<file path="src/rtl/gpio_input_filter_if.sv">
// Pad, control and filtered-output signals of the GPIO input filter.
// The master drives pads and controls; the slave (the filter) drives the outputs.
interface gpio_input_filter_if #(
    parameter int PDATA_SIZE    = 32,
    parameter int CNT_SIZE      = 8,
    parameter int PRESCALE_SIZE = 16
);
    logic [PDATA_SIZE-1:0]    pad_i;
    logic [PDATA_SIZE-1:0]    filt_ena;
    logic [PRESCALE_SIZE-1:0] prescale;
    logic [CNT_SIZE-1:0]      threshold;
    logic [PDATA_SIZE-1:0]    gpio_o;
    logic [PDATA_SIZE-1:0]    rise_o;
    logic [PDATA_SIZE-1:0]    fall_o;

    modport master (
        output pad_i, filt_ena, prescale, threshold,
        input  gpio_o, rise_o, fall_o
    );

    modport slave (
        input  pad_i, filt_ena, prescale, threshold,
        output gpio_o, rise_o, fall_o
    );
endinterface

</file>
<file path="src/rtl/gpio_input_filter.sv">
// Per-bit pad synchroniser plus tick-based debounce filter with rise/fall pulses.
// Every output is registered; pad_i reaches the filter only through the sync chain.
module gpio_input_filter #(
    parameter int PDATA_SIZE    = 32,
    parameter int CNT_SIZE      = 8,
    parameter int PRESCALE_SIZE = 16,
    parameter int SYNC_STAGES   = 2
) (
    input logic               PCLK,
    input logic               PRESET,
    gpio_input_filter_if.slave bus
);

    logic [PDATA_SIZE-1:0]    sync_p [SYNC_STAGES];
    logic [PDATA_SIZE-1:0]    sync_w;
    logic [PRESCALE_SIZE-1:0] pcnt;
    logic                     tick;
    logic [CNT_SIZE-1:0]      eff_thr;
    logic [CNT_SIZE-1:0]      cnt_q [PDATA_SIZE];
    logic [CNT_SIZE-1:0]      cnt_d [PDATA_SIZE];
    logic [PDATA_SIZE-1:0]    gpio_q;
    logic [PDATA_SIZE-1:0]    gpio_d;
    logic [PDATA_SIZE-1:0]    rise_q;
    logic [PDATA_SIZE-1:0]    fall_q;

    // One extra bit so cnt+1 can never wrap before it is compared.
    function automatic logic [CNT_SIZE:0] cnt_inc(input logic [CNT_SIZE-1:0] c);
        return {1'b0, c} + {{CNT_SIZE{1'b0}}, 1'b1};
    endfunction

    function automatic logic [CNT_SIZE-1:0] thr_floor(input logic [CNT_SIZE-1:0] t);
        return (t == '0) ? {{(CNT_SIZE-1){1'b0}}, 1'b1} : t;
    endfunction

    assign sync_w  = sync_p[SYNC_STAGES-1];
    assign eff_thr = thr_floor(bus.threshold);
    // >= rather than == so lowering prescale below pcnt wraps on the next cycle.
    assign tick    = (pcnt >= bus.prescale);

    always_comb begin
        gpio_d = gpio_q;
        for (int n = 0; n < PDATA_SIZE; n++) begin
            cnt_d[n] = cnt_q[n];
            if (!bus.filt_ena[n]) begin
                gpio_d[n] = sync_w[n];
                cnt_d[n]  = '0;
            end else if (sync_w[n] == gpio_q[n]) begin
                cnt_d[n] = '0;
            end else if (tick) begin
                if (cnt_inc(cnt_q[n]) >= {1'b0, eff_thr}) begin
                    gpio_d[n] = sync_w[n];
                    cnt_d[n]  = '0;
                end else begin
                    cnt_d[n] = cnt_q[n] + {{(CNT_SIZE-1){1'b0}}, 1'b1};
                end
            end
        end
    end

    always_ff @(posedge PCLK) begin
        if (PRESET) begin
            for (int s = 0; s < SYNC_STAGES; s++) sync_p[s] <= '0;
            for (int n = 0; n < PDATA_SIZE; n++) cnt_q[n] <= '0;
            pcnt   <= '0;
            gpio_q <= '0;
            rise_q <= '0;
            fall_q <= '0;
        end else begin
            // Stage boundary: pad -> synchroniser chain
            sync_p[0] <= bus.pad_i;
            for (int s = 1; s < SYNC_STAGES; s++) sync_p[s] <= sync_p[s-1];
            pcnt <= tick ? '0 : pcnt + {{(PRESCALE_SIZE-1){1'b0}}, 1'b1};
            // Stage boundary: synchronised level -> filtered level and edge pulses
            for (int n = 0; n < PDATA_SIZE; n++) cnt_q[n] <= cnt_d[n];
            gpio_q <= gpio_d;
            rise_q <= gpio_d & ~gpio_q;
            fall_q <= ~gpio_d & gpio_q;
        end
    end

    assign bus.gpio_o = gpio_q;
    assign bus.rise_o = rise_q;
    assign bus.fall_o = fall_q;

endmodule

</file>
<file path="src/flat_wrapper.sv">
// flat-port wrapper written by rule: the top's interface ports become plain ports
module gpio_input_filter_flat 
#(
    parameter int PDATA_SIZE    = 32,
    parameter int CNT_SIZE      = 8,
    parameter int PRESCALE_SIZE = 16,
    parameter int SYNC_STAGES   = 2
)
  (PCLK, PRESET, bus_pad_i, bus_filt_ena, bus_prescale, bus_threshold, bus_gpio_o, bus_rise_o, bus_fall_o);
  gpio_input_filter_if #(.PDATA_SIZE(PDATA_SIZE), .CNT_SIZE(CNT_SIZE), .PRESCALE_SIZE(PRESCALE_SIZE)) bus_i ();
  input logic PCLK;
  input logic PRESET;
  input wire logic [$bits(bus_i.pad_i)-1:0] bus_pad_i;
  input wire logic [$bits(bus_i.filt_ena)-1:0] bus_filt_ena;
  input wire logic [$bits(bus_i.prescale)-1:0] bus_prescale;
  input wire logic [$bits(bus_i.threshold)-1:0] bus_threshold;
  output wire logic [$bits(bus_i.gpio_o)-1:0] bus_gpio_o;
  output wire logic [$bits(bus_i.rise_o)-1:0] bus_rise_o;
  output wire logic [$bits(bus_i.fall_o)-1:0] bus_fall_o;
  assign bus_i.pad_i = bus_pad_i;
  assign bus_i.filt_ena = bus_filt_ena;
  assign bus_i.prescale = bus_prescale;
  assign bus_i.threshold = bus_threshold;
  assign bus_gpio_o = bus_i.gpio_o;
  assign bus_rise_o = bus_i.rise_o;
  assign bus_fall_o = bus_i.fall_o;
  gpio_input_filter #(.PDATA_SIZE(PDATA_SIZE), .CNT_SIZE(CNT_SIZE), .PRESCALE_SIZE(PRESCALE_SIZE), .SYNC_STAGES(SYNC_STAGES)) u_core (.PCLK(PCLK), .PRESET(PRESET), .bus(bus_i));
endmodule
</file>
<file path="config.mk">
export PLATFORM = asap7
export DESIGN_NAME = gpio_input_filter_flat
export DESIGN_NICKNAME = d
export VERILOG_FILES = /design/src/rtl/gpio_input_filter_if.sv /design/src/rtl/gpio_input_filter.sv /design/src/flat_wrapper.sv
export SDC_FILE = /design/constraint.sdc
export NUM_CORES = 1
export LEC_CHECK = 0
export BUFFER_PORTS_ARGS = -buffer_cell BUFx2_ASAP7_75t_R
export CAP_MARGIN = 20
export CORE_UTILIZATION = 55
export CORNER = BC
export CTS_BUF_LIST = BUFx4_ASAP7_75t_R BUFx8_ASAP7_75t_R
export DETAILED_ROUTE_END_ITERATION = 12
export GPL_ROUTABILITY_DRIVEN = 0
export PLACE_DENSITY = 0.75
export SYNTH_ARGS = -nofsm -noshare
export SYNTH_HDL_FRONTEND = slang
export SYNTH_SLANG_ARGS = --single-unit
</file>
<file path="constraint.sdc">
# times in ps, capacitances in fF
create_clock -name PCLK -period 360 [get_ports PCLK]
set_input_delay 54 -clock PCLK [delete_from_list [all_inputs] [get_ports PCLK]]
set_output_delay 54 -clock PCLK [all_outputs]
set_load 2 [all_outputs]
</file>
== Word level (Yosys, flattened, before mapping) ==
Memory sizes are Yosys's and may differ from the RTL's.
Index checks and enable logic that the tools add are counted.

* Add/sub/neg operators: 65
* $lt $le $gt $ge: 33
* Eq/ne operators: 32
* Mux-type cells: 294
* Bitwise logic cells: 38
* Reductions and logical operators: 2

{| class="wikitable"
|+ Operators with widths
! operator !! count
|-
| $mux W8 || 161
|-
| $add A8 B1 Y9 const B || 32
|-
| $ge A9 B8 Y1 || 32
|-
| $add A8 B1 Y8 const B || 32
|-
| $mux W1 || 131
|-
| $and A32 B32 Y32 || 2
|-
| $mux W32 || 2
|-
| $not A32 Y32 || 2
|-
| $or A1 B1 Y1 || 34
|-
| $eq A1 B1 Y1 || 32
|-
| $add A16 B1 Y16 const B || 1
|-
| $ge A16 B16 Y1 || 1
|-
| $logic_not A8 Y1 || 1
|-
| $reduce_or A2 Y1 || 1
|}

* Flip-flop bits (word level): 112
* RAM bits: 320
* Input bits: 90
* Output and inout bits: 96
* Word-level logic and storage cells: 470
* Memories: 2

{| class="wikitable"
|+ Memories
! name !! words !! width !! read ports !! clocked after memory_dff !! write ports !! line !! source
|-
| u_core.cnt_q || 32 || 8 || 32 || 0 || 32 || gpio_input_filter.sv:19 || <nowiki>logic [CNT_SIZE-1:0] cnt_q [PDATA_SIZE];</nowiki>
|-
| u_core.sync_p || 2 || 32 || 2 || 0 || 2 || gpio_input_filter.sv:14 || <nowiki>logic [PDATA_SIZE-1:0] sync_p [SYNC_STAGES];</nowiki>
|}

== Longest topological paths before layout ==
Gate-level depths: netlist (run 1).

* Depth in word-level cells: 9
* Depth in mapped cells: 13
* Gate-level depth less buffers: 11

== Worst setup path after synthesis (run 1) ==
Ideal clock, no wire load.

* Kind: input to register
* Start: input port bus_threshold[7]
* End: memory u_core.cnt_q[31][5], in the netlist u_core.cnt_q[15][13]
* Data arrival time: 324.8 ps
* Data required time: 349.9 ps
* Path slack: 25.1 ps
* Stages: 10
* Buffers on the path: 1
* Cell sequence: BUFx2 -> INVx1 -> FAx1 -> INVx1 -> OA211x2 -> OA31x2 -> OA31x2 -> OA22x2 -> NOR3x2 -> OA211x2

{| class="wikitable"
|+ RTL lines
! item !! line !! source
|-
| start: declaration || flat_wrapper.sv:16 || <nowiki>input wire logic [$bits(bus_i.threshold)-1:0] bus_threshold;</nowiki>
|-
| end: declaration || gpio_input_filter.sv:19 ||
|}

== Worst setup path after layout (run 1) ==
* Start: register u_core.pcnt[0]
* End: register u_core.rise_q[8], in the netlist u_core.bus.rise_o[8]

* Longest elaborated chain between the ends: 5

{| class="wikitable"
|+ RTL lines
! item !! line !! source
|-
| start: declaration || gpio_input_filter.sv:16 || <nowiki>logic [PRESCALE_SIZE-1:0] pcnt;</nowiki>
|-
| start signal: assignment || gpio_input_filter.sv:72 || <nowiki>pcnt <= tick ? '0 : pcnt + {{(PRESCALE_SIZE-1){1'b0}}, 1'b1};</nowiki>
|-
| $ge A16 B16 Y1 || gpio_input_filter.sv:38 || <nowiki>assign tick = (pcnt >= bus.prescale);</nowiki>
|-
| $mux W1 || gpio_input_filter.sv:49 || <nowiki>end else if (tick) begin</nowiki>
|-
| $mux W1 || gpio_input_filter.sv:47 || <nowiki>end else if (sync_w[n] == gpio_q[n]) begin</nowiki>
|-
| $mux W1 || gpio_input_filter.sv:44 || <nowiki>if (!bus.filt_ena[n]) begin</nowiki>
|-
| $and A32 B32 Y32 || gpio_input_filter.sv:76 || <nowiki>rise_q <= gpio_d & ~gpio_q;</nowiki>
|-
| end signal: assignment || gpio_input_filter.sv:76 ||
|-
| end: declaration || gpio_input_filter.sv:23 || <nowiki>logic [PDATA_SIZE-1:0] rise_q;</nowiki>
|}

No other way between the ends.
A chain may end at the register's enable or synchronous reset.

==> results of run 1 <==
-- worst min-delay path: cells and delay by family --
family                 cells  cell delay (ps)
AOI/OAI and AO/OA          2               20
buffers and inverters      1               13
-- cells in the mapped netlist (all sizes together), types with 45 or more instances --
master	count
AND2	153
AND3	302
AND4	156
AND5	69
AO21	185
AO22	45
AO221	45
BUF	324
DFFHQN	432
INV	392
NAND2	106
NOR2	197
OA21	260
OA211	112
OAI21	68
OR2	96
OR3	167
OR4	55
XNOR2	157
XOR2	46
-- routing by layer --
metal  GRT usage (%)  routed length, um
M5             1.708                183
M3             23.43               4526
M6                 0                  2
M4             3.294               1249
M2             30.74               3780
M7                 0                  0
-- power groups by stage --
stage / sequential [mW] / clock, mW / combinational (mW)
finish: 1.86 / 1.65 / 0.406
detailed placement: 1.92 / 0 / 0.392
global route: 1.86 / 1.72 / 0.422
CTS: 1.86 / 1.66 / 0.406
floorplan: 1.91 / 0 / 0.309
global placement: 1.92 / 0 / 0.391
-- through the flow --
stage | area (um^2) | setup slack [ps] | utilization (%) | cells
global placement | 456.1 | 17.89 | 56.64 | 3953
detailed placement | 456.1 | 16.92 | 56.64 | 3953
CTS | 474.0 | 29.93 | 58.86 | 4098
finish | 474.0 | 23.06 | 58.86 | 4098
global route | 474.0 | 17.18 | 58.86 | 4098
floorplan | 446.2 | 25.13 | - | 3684
-- worst min-delay path by stage --
stage / start / endpoint / depth (start not counted)
finish: bus_filt_ena[27] / u_core.bus.gpio_o[27] / 3
global route: bus_pad_i[24] / u_core.sync_p[0][24] / 3
CTS: bus_filt_ena[10] / u_core.bus.gpio_o[10] / 3
detailed placement: u_core.sync_p[0][9] / u_core.sync_p[0][41] / 1
global placement: u_core.sync_p[0][17] / u_core.sync_p[0][49] / 1
floorplan: u_core.sync_p[0][1] / u_core.sync_p[0][33] / 1
-- kinds of logic (layout without fill, tap and decap cells) --
logic type	after synthesis	count (layout)
AND/OR/NAND/NOR	1377	1377
buffers and inverters	716	867
flip-flops	432	432
adder cells (fa/ha/maj)	47	47
AO/OA/AOI/OAI	909	909
XOR/XNOR	203	203
-- registers in the layout, summed over array words and instances, names as in the netlist --
register and count:
u_core.cnt_q 256, u_core.bus.fall_o 32, u_core.bus.rise_o 32, u_core.bus.gpio_o 32, u_core.pcnt 16, u_core.sync_p 64
-- what timing repair did --
action | CTS | global route
endpoints found under the setup margin | 0 | 0
hold buffers | 50 | 0
endpoints found under the hold margin | 51 | 0
-- area by class of cell --
type | count | area [um^2]
timing repair buffer | 380 | 32.21
fill | 4045 | 331.3
inverter | 392 | 17.18
clock inverter | 15 | 1.123
clock buffer | 80 | 13.12
tap | 263 | 7.669
multi-input combinational | 2536 | 276.7
sequential | 432 | 126.0
==> out/summary.txt, run 1 <==
Outcome = finished clean
Critical path buffer and inverter count = 1
Vert. Die Dim = 30.48 um
Compound-cell area share of the yosys netlist = 24.00%
DR WL/cell = 2.377 um
Synthesized area per cell = 0.1211 um^2
Worst R2R Start = u_core.pcnt[0]
Simple logic cell fraction of the synthesized area = 29.16%
Distinct cell type count after synthesis = 50
First-pass GRT wire length = 15,010 um
Clock slew at reported path FFs = 12 ps
Xor-xnor portion of the synthesized cell area = 7.317%
Least-Margin Pin Slew = 139.0 ps
Synth-to-Final Area Change = 6.225%
Endpoints failing setup = 0
RSZ-0062 raised after global routing = no
Critical Path RT = 418 ps
Total Routing Usage GR = 12.15%
Share of power burned in registers = 47.5%
Initial Util = 55.41%
Clock buffer depth = 3
Post-synth top area share = 28.23%
Gr ovfl total = 0
Die area = 929.2 um^2
Post-synthesis adder-cell area fraction = 1.513%
Maximum VDD drop = 3.662 mV
TNS Setup = 0 ps
Power Total = 3.923 mW
Crit path cell chain = AO222x2 -> OA211x2 -> OA211x2 -> OR5x2 -> AND2x4 -> BUFx6f -> OAI21x1 -> AND4x1
Predominant post-synthesis flop cell = DFFHQNx1
Final HPWL DP = 6737 um
Total Wirelength = 9742 um
Synthesis Warnings = 1
Worst Setup SP = u_core.pcnt[0]
R2R Setup Slk = 23 ps
DRC errors left = 0
CP peak stage delay = 51 ps
Final hold slack = 6.362 ps
Clock share of power = 42.2%
Setup crit end = u_core.bus.rise_o[8]
Netlist Area Pre-Place = 446.2 um^2
# diodes = 0
Reg2Reg Depth = 8
CTS tree = built
Worst setup EP type = register
Internal power = 2.977 mW
Clock Skews = 6.344 ps
Max Fclk = 2.968 GHz
Clock root cell = BUFx8
Power per cell area = 8276 nW/um^2
Site Rows = 105
Fin nets = 3,891
Top post-synthesis cells by area = DFFHQNx1 (28%), OA21x2 (5.9%), AND3x1 (5.9%), XNOR2x2 (5.4%), BUFx2 (4.0%)
Vias per cell = 8.358
# resized after CTS = 0
Share of layout cells above drive strength 1 = 36.95%
Setup Fix Bufs, Post-CTS = 0
Die X = 30.48 um
I/O pins = 186
Slew headroom = 56.55%
I/O Buffers = 185
Commonest non-fill, non-tap cell in the layout = DFFHQNx1
Synth Register Bits = 432
Crit-path leading delay family = compound AO/OA/AOI/OAI gates
Vias in the first global route = 29,232
Fin crit share = 93.59%
Worst path slowest cell = DFFHQNx1
Capturing point of the worst reg2reg path = u_core.bus.rise_o[8]
Clk Latency, worst-skew pair = 70 ps
Max-cap violations = 0
Clock sink total = 432
Via count = 34,253
Worst path arrival time = 395 ps
Commonest non-fill, non-tap cells in the layout = DFFHQNx1 (432), INVx1 (390), AND3x1 (301)
P_sw = 0.9449 mW
Async S/R FF share, synth = 0%
Switching share of total power = 24.09%
Combinational share of power = 10.4%
Crit path max fanout = 33
Final Hold Viols = 0
DRT iter0 DRCs = 1,072
Most used cell, CP = OA211x2
P_leak = 317.6 nW
CP Launch Type = register
Register area share after synthesis = 28.23%
Pin count of the biggest net entering global routing = 69
Main combinational cell family by area after synthesis = simple AND/OR/NAND/NOR gates
Critical Path Stages = 8
Critical path class = reg -> reg
DR pass1 iterations = 4
Worst Hold Class = in -> reg
Core footprint = 805.3 um^2
Final Critical Period = 336.9 ps
Yosys top cell by area = DFFHQNx1
Post-Syn Instances = 3,684
Cts bufs inserted = 51
Syn_nets = 3,782
Max-slew violation count = 0
DRT antenna net count = 0
H-tree depth = 2
No activity file was read; power rests on OpenSTA's default activity.
==> inputs of run 2 (changes only) <==
- PLACE_DENSITY: 0.75 -> unset
- PLACE_DENSITY_LB_ADDON: unset -> 0.08
- REMOVE_ABC_BUFFERS: unset -> 1
- SLEW_MARGIN: unset -> 15
==> run 2 against run 1 <==
Effect of this change: first-iteration DRC count shrank 13%; largest power group unchanged; maximum frequency is 0.24% lower; non-clock buffer count down 40; largest cell class unchanged; design area down 0.74%.
==> out/summary.txt, run 2 (synthesis results as in run 1) <==
Outcome = finished clean
Power Total = 3.928 mW
# diodes = 0
Largest register FFs = 256
Internal power = 2.996 mW
CP peak stage delay = 50 ps
H-tree depth = 2
Fill cell count = 4,185
Pin count of the biggest net entering global routing = 54
Worst path arrival time = 404 ps
Vert. Die Dim = 30.48 um
Crit path cell chain = AO222x2 -> OA211x2 -> OA211x2 -> OR5x2 -> AND2x4 -> BUFx24 -> OAI21x1 -> NAND2x1 -> OA211x2
Worst Hold Class = in -> reg
R2R Setup Slk = 22 ps
Max-slew violation count = 0
Final setup margin = 22.25 ps
Final core utilization = 58.42%
Clock slew at reported path FFs = 12 ps
Critical Path RT = 426 ps
Final Hold Viols = 0
Endpoints failing setup = 0
P_sw = 0.9321 mW
Biggest regs = u_core.cnt_q x256, u_core.sync_p x64
Gr ovfl total = 0
Least-Margin Pin Slew = 114.6 ps
DRT antenna net count = 0
Commonest non-fill, non-tap cells in the layout = DFFHQNx1 (432), INVx1 (390), AND3x1 (301)
Combinational share of power = 10.2%
Clock root cell = BUFx8
Site Rows = 105
I/O pins = 186
Cells after DPL = 3,926
Clock sink total = 432
Pre-CTS WS = 17.70 ps
Final Critical Period = 337.7 ps
Final hold slack = 6.472 ps
Slew headroom = 64.19%
Clock share of power = 42.4%
Fin nets = 3,854
Final std cells w/o fill = 4,061
P_leak = 313.4 nW
Most used cell, CP = OA211x2
CP Launch Type = register
Vias per cell = 8.332
DR pass1 iterations = 4
Final HPWL DP = 6779 um
I/O Buffers = 185
Worst path slowest cell = DFFHQNx1
Setup Fix Bufs, Post-CTS = 0
Cts bufs inserted = 54
Total Wirelength = 9719 um
Fin crit share = 93.82%
DRT iter0 DRCs = 930
RSZ-0062 raised after global routing = no
Vias in the first global route = 31,294
Core footprint = 805.3 um^2
Switching share of total power = 23.73%
Power per cell area = 8350 nW/um^2
Worst setup EP type = register
Die X = 30.48 um
Clk Latency, worst-skew pair = 69 ps
First-pass GRT wire length = 15,370 um
DRC errors left = 0
Crit path max fanout = 53
Commonest non-fill, non-tap cell in the layout = DFFHQNx1
Max Fclk = 2.961 GHz
DR WL/cell = 2.393 um
CTS tree = built
Via count = 33,837
Clock buffer depth = 3
Critical path class = reg -> reg
Clock Skews = 5.302 ps
Maximum VDD drop = 3.977 mV
Total Routing Usage GR = 12.27%
Max-cap violations = 0
Share of layout cells above drive strength 1 = 36.33%
Die area = 929.2 um^2
Reg with most FFs = u_core.cnt_q
Share of power burned in registers = 47.4%
Initial Util = 55.41%
Synth-to-Final Area Change = 5.441%
run 2: final timing paths:
| path | startpoint | end | cells past startpoint |
|---|---|---|---|
| hold reg to reg | u_core.sync_p[0][4] | u_core.sync_p[0][36] | 1 |
| setup reg to reg | u_core.pcnt[0] | u_core.bus.gpio_o[7] | 9 |
| setup / recovery | u_core.pcnt[0] | u_core.bus.gpio_o[7] | 9 |
| hold / removal | bus_filt_ena[22] | u_core.bus.gpio_o[22] | 3 |
run 2: layout make-up:
class	count	area, um^2	area share [%]
Multi-Input combinational cell	2536	276.7	58.81
Sequential cell	432	126.0	26.78
Timing Repair Buffer	340	28.55	6.068
Clock buffer	85	13.56	2.882
Tap cell	263	7.669	1.630
Clock inverter	13	0.8311	0.1767
Inverter	392	17.19	3.654
run 2: power groups by stage:
stage | combinational [mW] | clock [mW] | sequential, mW
floorplan | 0.245 | 0 | 1.91
global placement | 0.389 | 0 | 1.92
detailed placement | 0.393 | 0 | 1.92
CTS | 0.403 | 1.68 | 1.86
global route | 0.419 | 1.75 | 1.86
finish | 0.402 | 1.66 | 1.86
run 2: worst max-delay path: cells and delay by family, from the launching register on:
family / cells / cell delay [ps]
flip-flops: 1 / 50
AO/OA/AOI/OAI: 5 / 138
buffers and inverters: 1 / 31
AND/OR/NAND/NOR: 3 / 91
run 2: metrics by stage:
stage | TNS (ps) | cell area, um^2
final | 0 | 470.5
after global routing | 0 | 470.5
after CTS | 0 | 470.5
after detailed placement | 0 | 453.4
after global placement | 0 | 453.4
after floorplan | -190506 | 419.7
run 2: layer usage:
layer / up-vias / track usage [%] / routed length [um]
M1: 13171 / - / -
M2: 18601 / 28.55 / 3682
M3: 1830 / 26.32 / 4930
M4: 233 / 2.046 / 859
M5: 2 / 2.256 / 246
M6: 0 / 0 / 0
M7: - / 0 / 0
run 2: what timing repair did:
item / 4_1_cts / 5_1_grt
hold endpoints to repair: 40 / 0
hold buffers: 37 / 0
resized for setup: 0 / 0
==> inputs of run 3 (changes only) <==
- CORE_ASPECT_RATIO: unset -> 1.1
==> run 3 against run 2 <==
Effect of this change: sequential share of layout area fell by 0.11 points; final cell count rose by 0.76%; wire length rose by 1.0%; die area barely moved; clock skew fell by 0.94 ps; setup slack got worse by 8.6 ps; via count rose by 0.77%; total power rose by 0.29%; clock-buffer cell count fell by 3; clock power barely moved; maximum frequency fell by 2.5%; design area rose by 0.41%; largest cell class unchanged; largest power group unchanged.
==> out/summary.txt, run 3 (synthesis results as in run 1) <==
Outcome = finished clean
Most used cell, CP = OA211x2
DRT iter0 DRCs = 776
Critical path class = reg -> reg
Core footprint = 805.1 um^2
Vert. Die Dim = 31.87 um
M2 WL = 3668 um
Worst setup EP type = register
Clock buffer depth = 3
Fin nets = 3,877
Max-cap violations = 0
Clock sink total = 432
Maximum VDD drop = 5.212 mV
Vias per cell = 8.333
Routed wl M4 = 858 um
# diodes = 0
Die area = 929.3 um^2
Endpoints failing setup = 0
Largest register FFs = 256
First-pass GRT wire length = 15,300 um
Max Fclk = 2.888 GHz
Cts hold-fix bufs = 50
Cts bufs inserted = 53
Setup crit end = u_core.cnt_q[15][10]
Power per cell area = 8341 nW/um^2
Critical path buffer and inverter count = 1
Initial Util = 55.42%
Fill cell count = 4,203
Die X = 29.16 um
Final Critical Period = 346.3 ps
Critical Path RT = 426 ps
CP Launch Type = register
Biggest regs = u_core.cnt_q x256, u_core.sync_p x64
Via count = 34,097
Clk Latency, worst-skew pair = 70 ps
RSZ-0062 raised after global routing = no
Worst Setup SP = u_core.pcnt[2]
DR WL/cell = 2.399 um
Reg with most FFs = u_core.cnt_q
CP peak stage delay = 50 ps
Critical Path Stages = 9
Cells after DPL = 3,949
Worst path slowest cell = DFFHQNx1
Least-Margin Pin Slew = 138.7 ps
I/O pins = 186
DR pass1 iterations = 4
Fin crit share = 96.20%
Worst Hold Path Cells = 3
Pin count of the biggest net entering global routing = 43
Crit path cell chain = AO222x2 -> OA211x2 -> OA211x2 -> OR5x2 -> NAND2x2 -> BUFx6f -> OA22x2 -> NOR3x2 -> OA211x2
H-tree depth = 2
Clock root cell = BUFx8
I/O Buffers = 185
Final setup margin = 13.70 ps
Power Total = 3.940 mW
Crit-path leading delay family = compound AO/OA/AOI/OAI gates
# resized after CTS = 0
Gr ovfl total = 0
Total Routing Usage GR = 12.25%
Setup Fix Bufs, Post-CTS = 0
Routed length on M3 = 5060 um
Pre-CTS WS = 8.943 ps
Clock slew at reported path FFs = 12 ps
Clock Skews = 4.363 ps
Crit path max fanout = 32
Slew headroom = 56.66%
Reg2Reg Depth = 9
Capturing point of the worst reg2reg path = u_core.cnt_q[15][10]
Vias in the first global route = 30,992
Worst path arrival time = 412 ps
P_leak = 314.4 nW
Final std cells w/o fill = 4,092
Final Hold Viols = 0
Share of layout cells above drive strength 1 = 36.64%
Synth-to-Final Area Change = 5.869%
R2R Setup Slk = 14 ps
Final HPWL DP = 6844 um
Commonest non-fill, non-tap cell in the layout = DFFHQNx1
Site Rows = 110
CTS tree = built
Final hold slack = 6.425 ps
Total Wirelength = 9818 um
DRT antenna net count = 0
Max-slew violation count = 0
DRC errors left = 0
Commonest non-fill, non-tap cells in the layout = DFFHQNx1 (432), INVx1 (390), AND3x1 (301)
Final core utilization = 58.67%
Worst R2R Start = u_core.pcnt[2]
Worst Hold Class = in -> reg
## run 3: cell count changes in the layout (fill, tap and decap cells not counted)
cell and change:
BUFx24 -1, BUFx3 +10, INVx4 -1, BUFx8 +5, BUFx2 +13, INVx2 -2, BUFx4 -8, BUFx6f +2
## run 3: worst min path at each step
stage	slack [ps]	from	end
after floorplan	32	u_core.sync_p[0][0]	u_core.sync_p[0][32]
after global placement	33	u_core.sync_p[0][28]	u_core.sync_p[0][60]
after detailed placement	33	u_core.sync_p[0][10]	u_core.sync_p[0][42]
after CTS	0.07	bus_filt_ena[2]	u_core.bus.gpio_o[2]
after global routing	0.8	bus_pad_i[11]	u_core.sync_p[0][11]
final	6	bus_filt_ena[23]	u_core.bus.gpio_o[23]
## run 3: cell type report
cell class | count | area (um^2) | share of cell area [%]
Multi-Input combinational cell | 2536 | 276.7 | 58.57
Sequential cell | 432 | 126.0 | 26.67
Timing Repair Buffer | 364 | 30.22 | 6.399
Inverter | 392 | 17.19 | 3.639
Clock buffer | 82 | 13.62 | 2.883
Tap cell | 276 | 8.048 | 1.704
Clock inverter | 10 | 0.6269 | 0.1327
## run 3: stage by stage
step	cell area [um^2]	TNS, ps
floorplan	419.7	-190506
global placement	454.4	0
detailed placement	454.4	0
CTS	472.3	0
global route	472.4	0
finish	472.4	0
## run 3: power breakdown
group / switching [mW] / total [mW] / internal (mW)
Combinational: 0.212 / 0.409 / 0.196
Sequential: 0.0225 / 1.86 / 1.84
Clock: 0.699 / 1.67 / 0.971
Total: 0.934 / 3.94 / 3.01
## run 3: tightest hold or removal path, delay by kind of cell
kind,cells,cell delay (ps)
AO/OA/AOI/OAI,2,20
buffers and inverters,1,13
## run 3: metal layers
| metal | global-route usage [%] | vias to the layer above | part of all wire, % |
|---|---|---|---|
| M5 | 2.069 | 0 | 2.4 |
| M7 | 0 | - | 0 |
| M4 | 2.239 | 252 | 8.7 |
| M2 | 27.67 | 18747 | 37 |
| M6 | 0 | 0 | 0 |
| M3 | 27.01 | 1887 | 52 |
| M1 | - | 13211 | - |
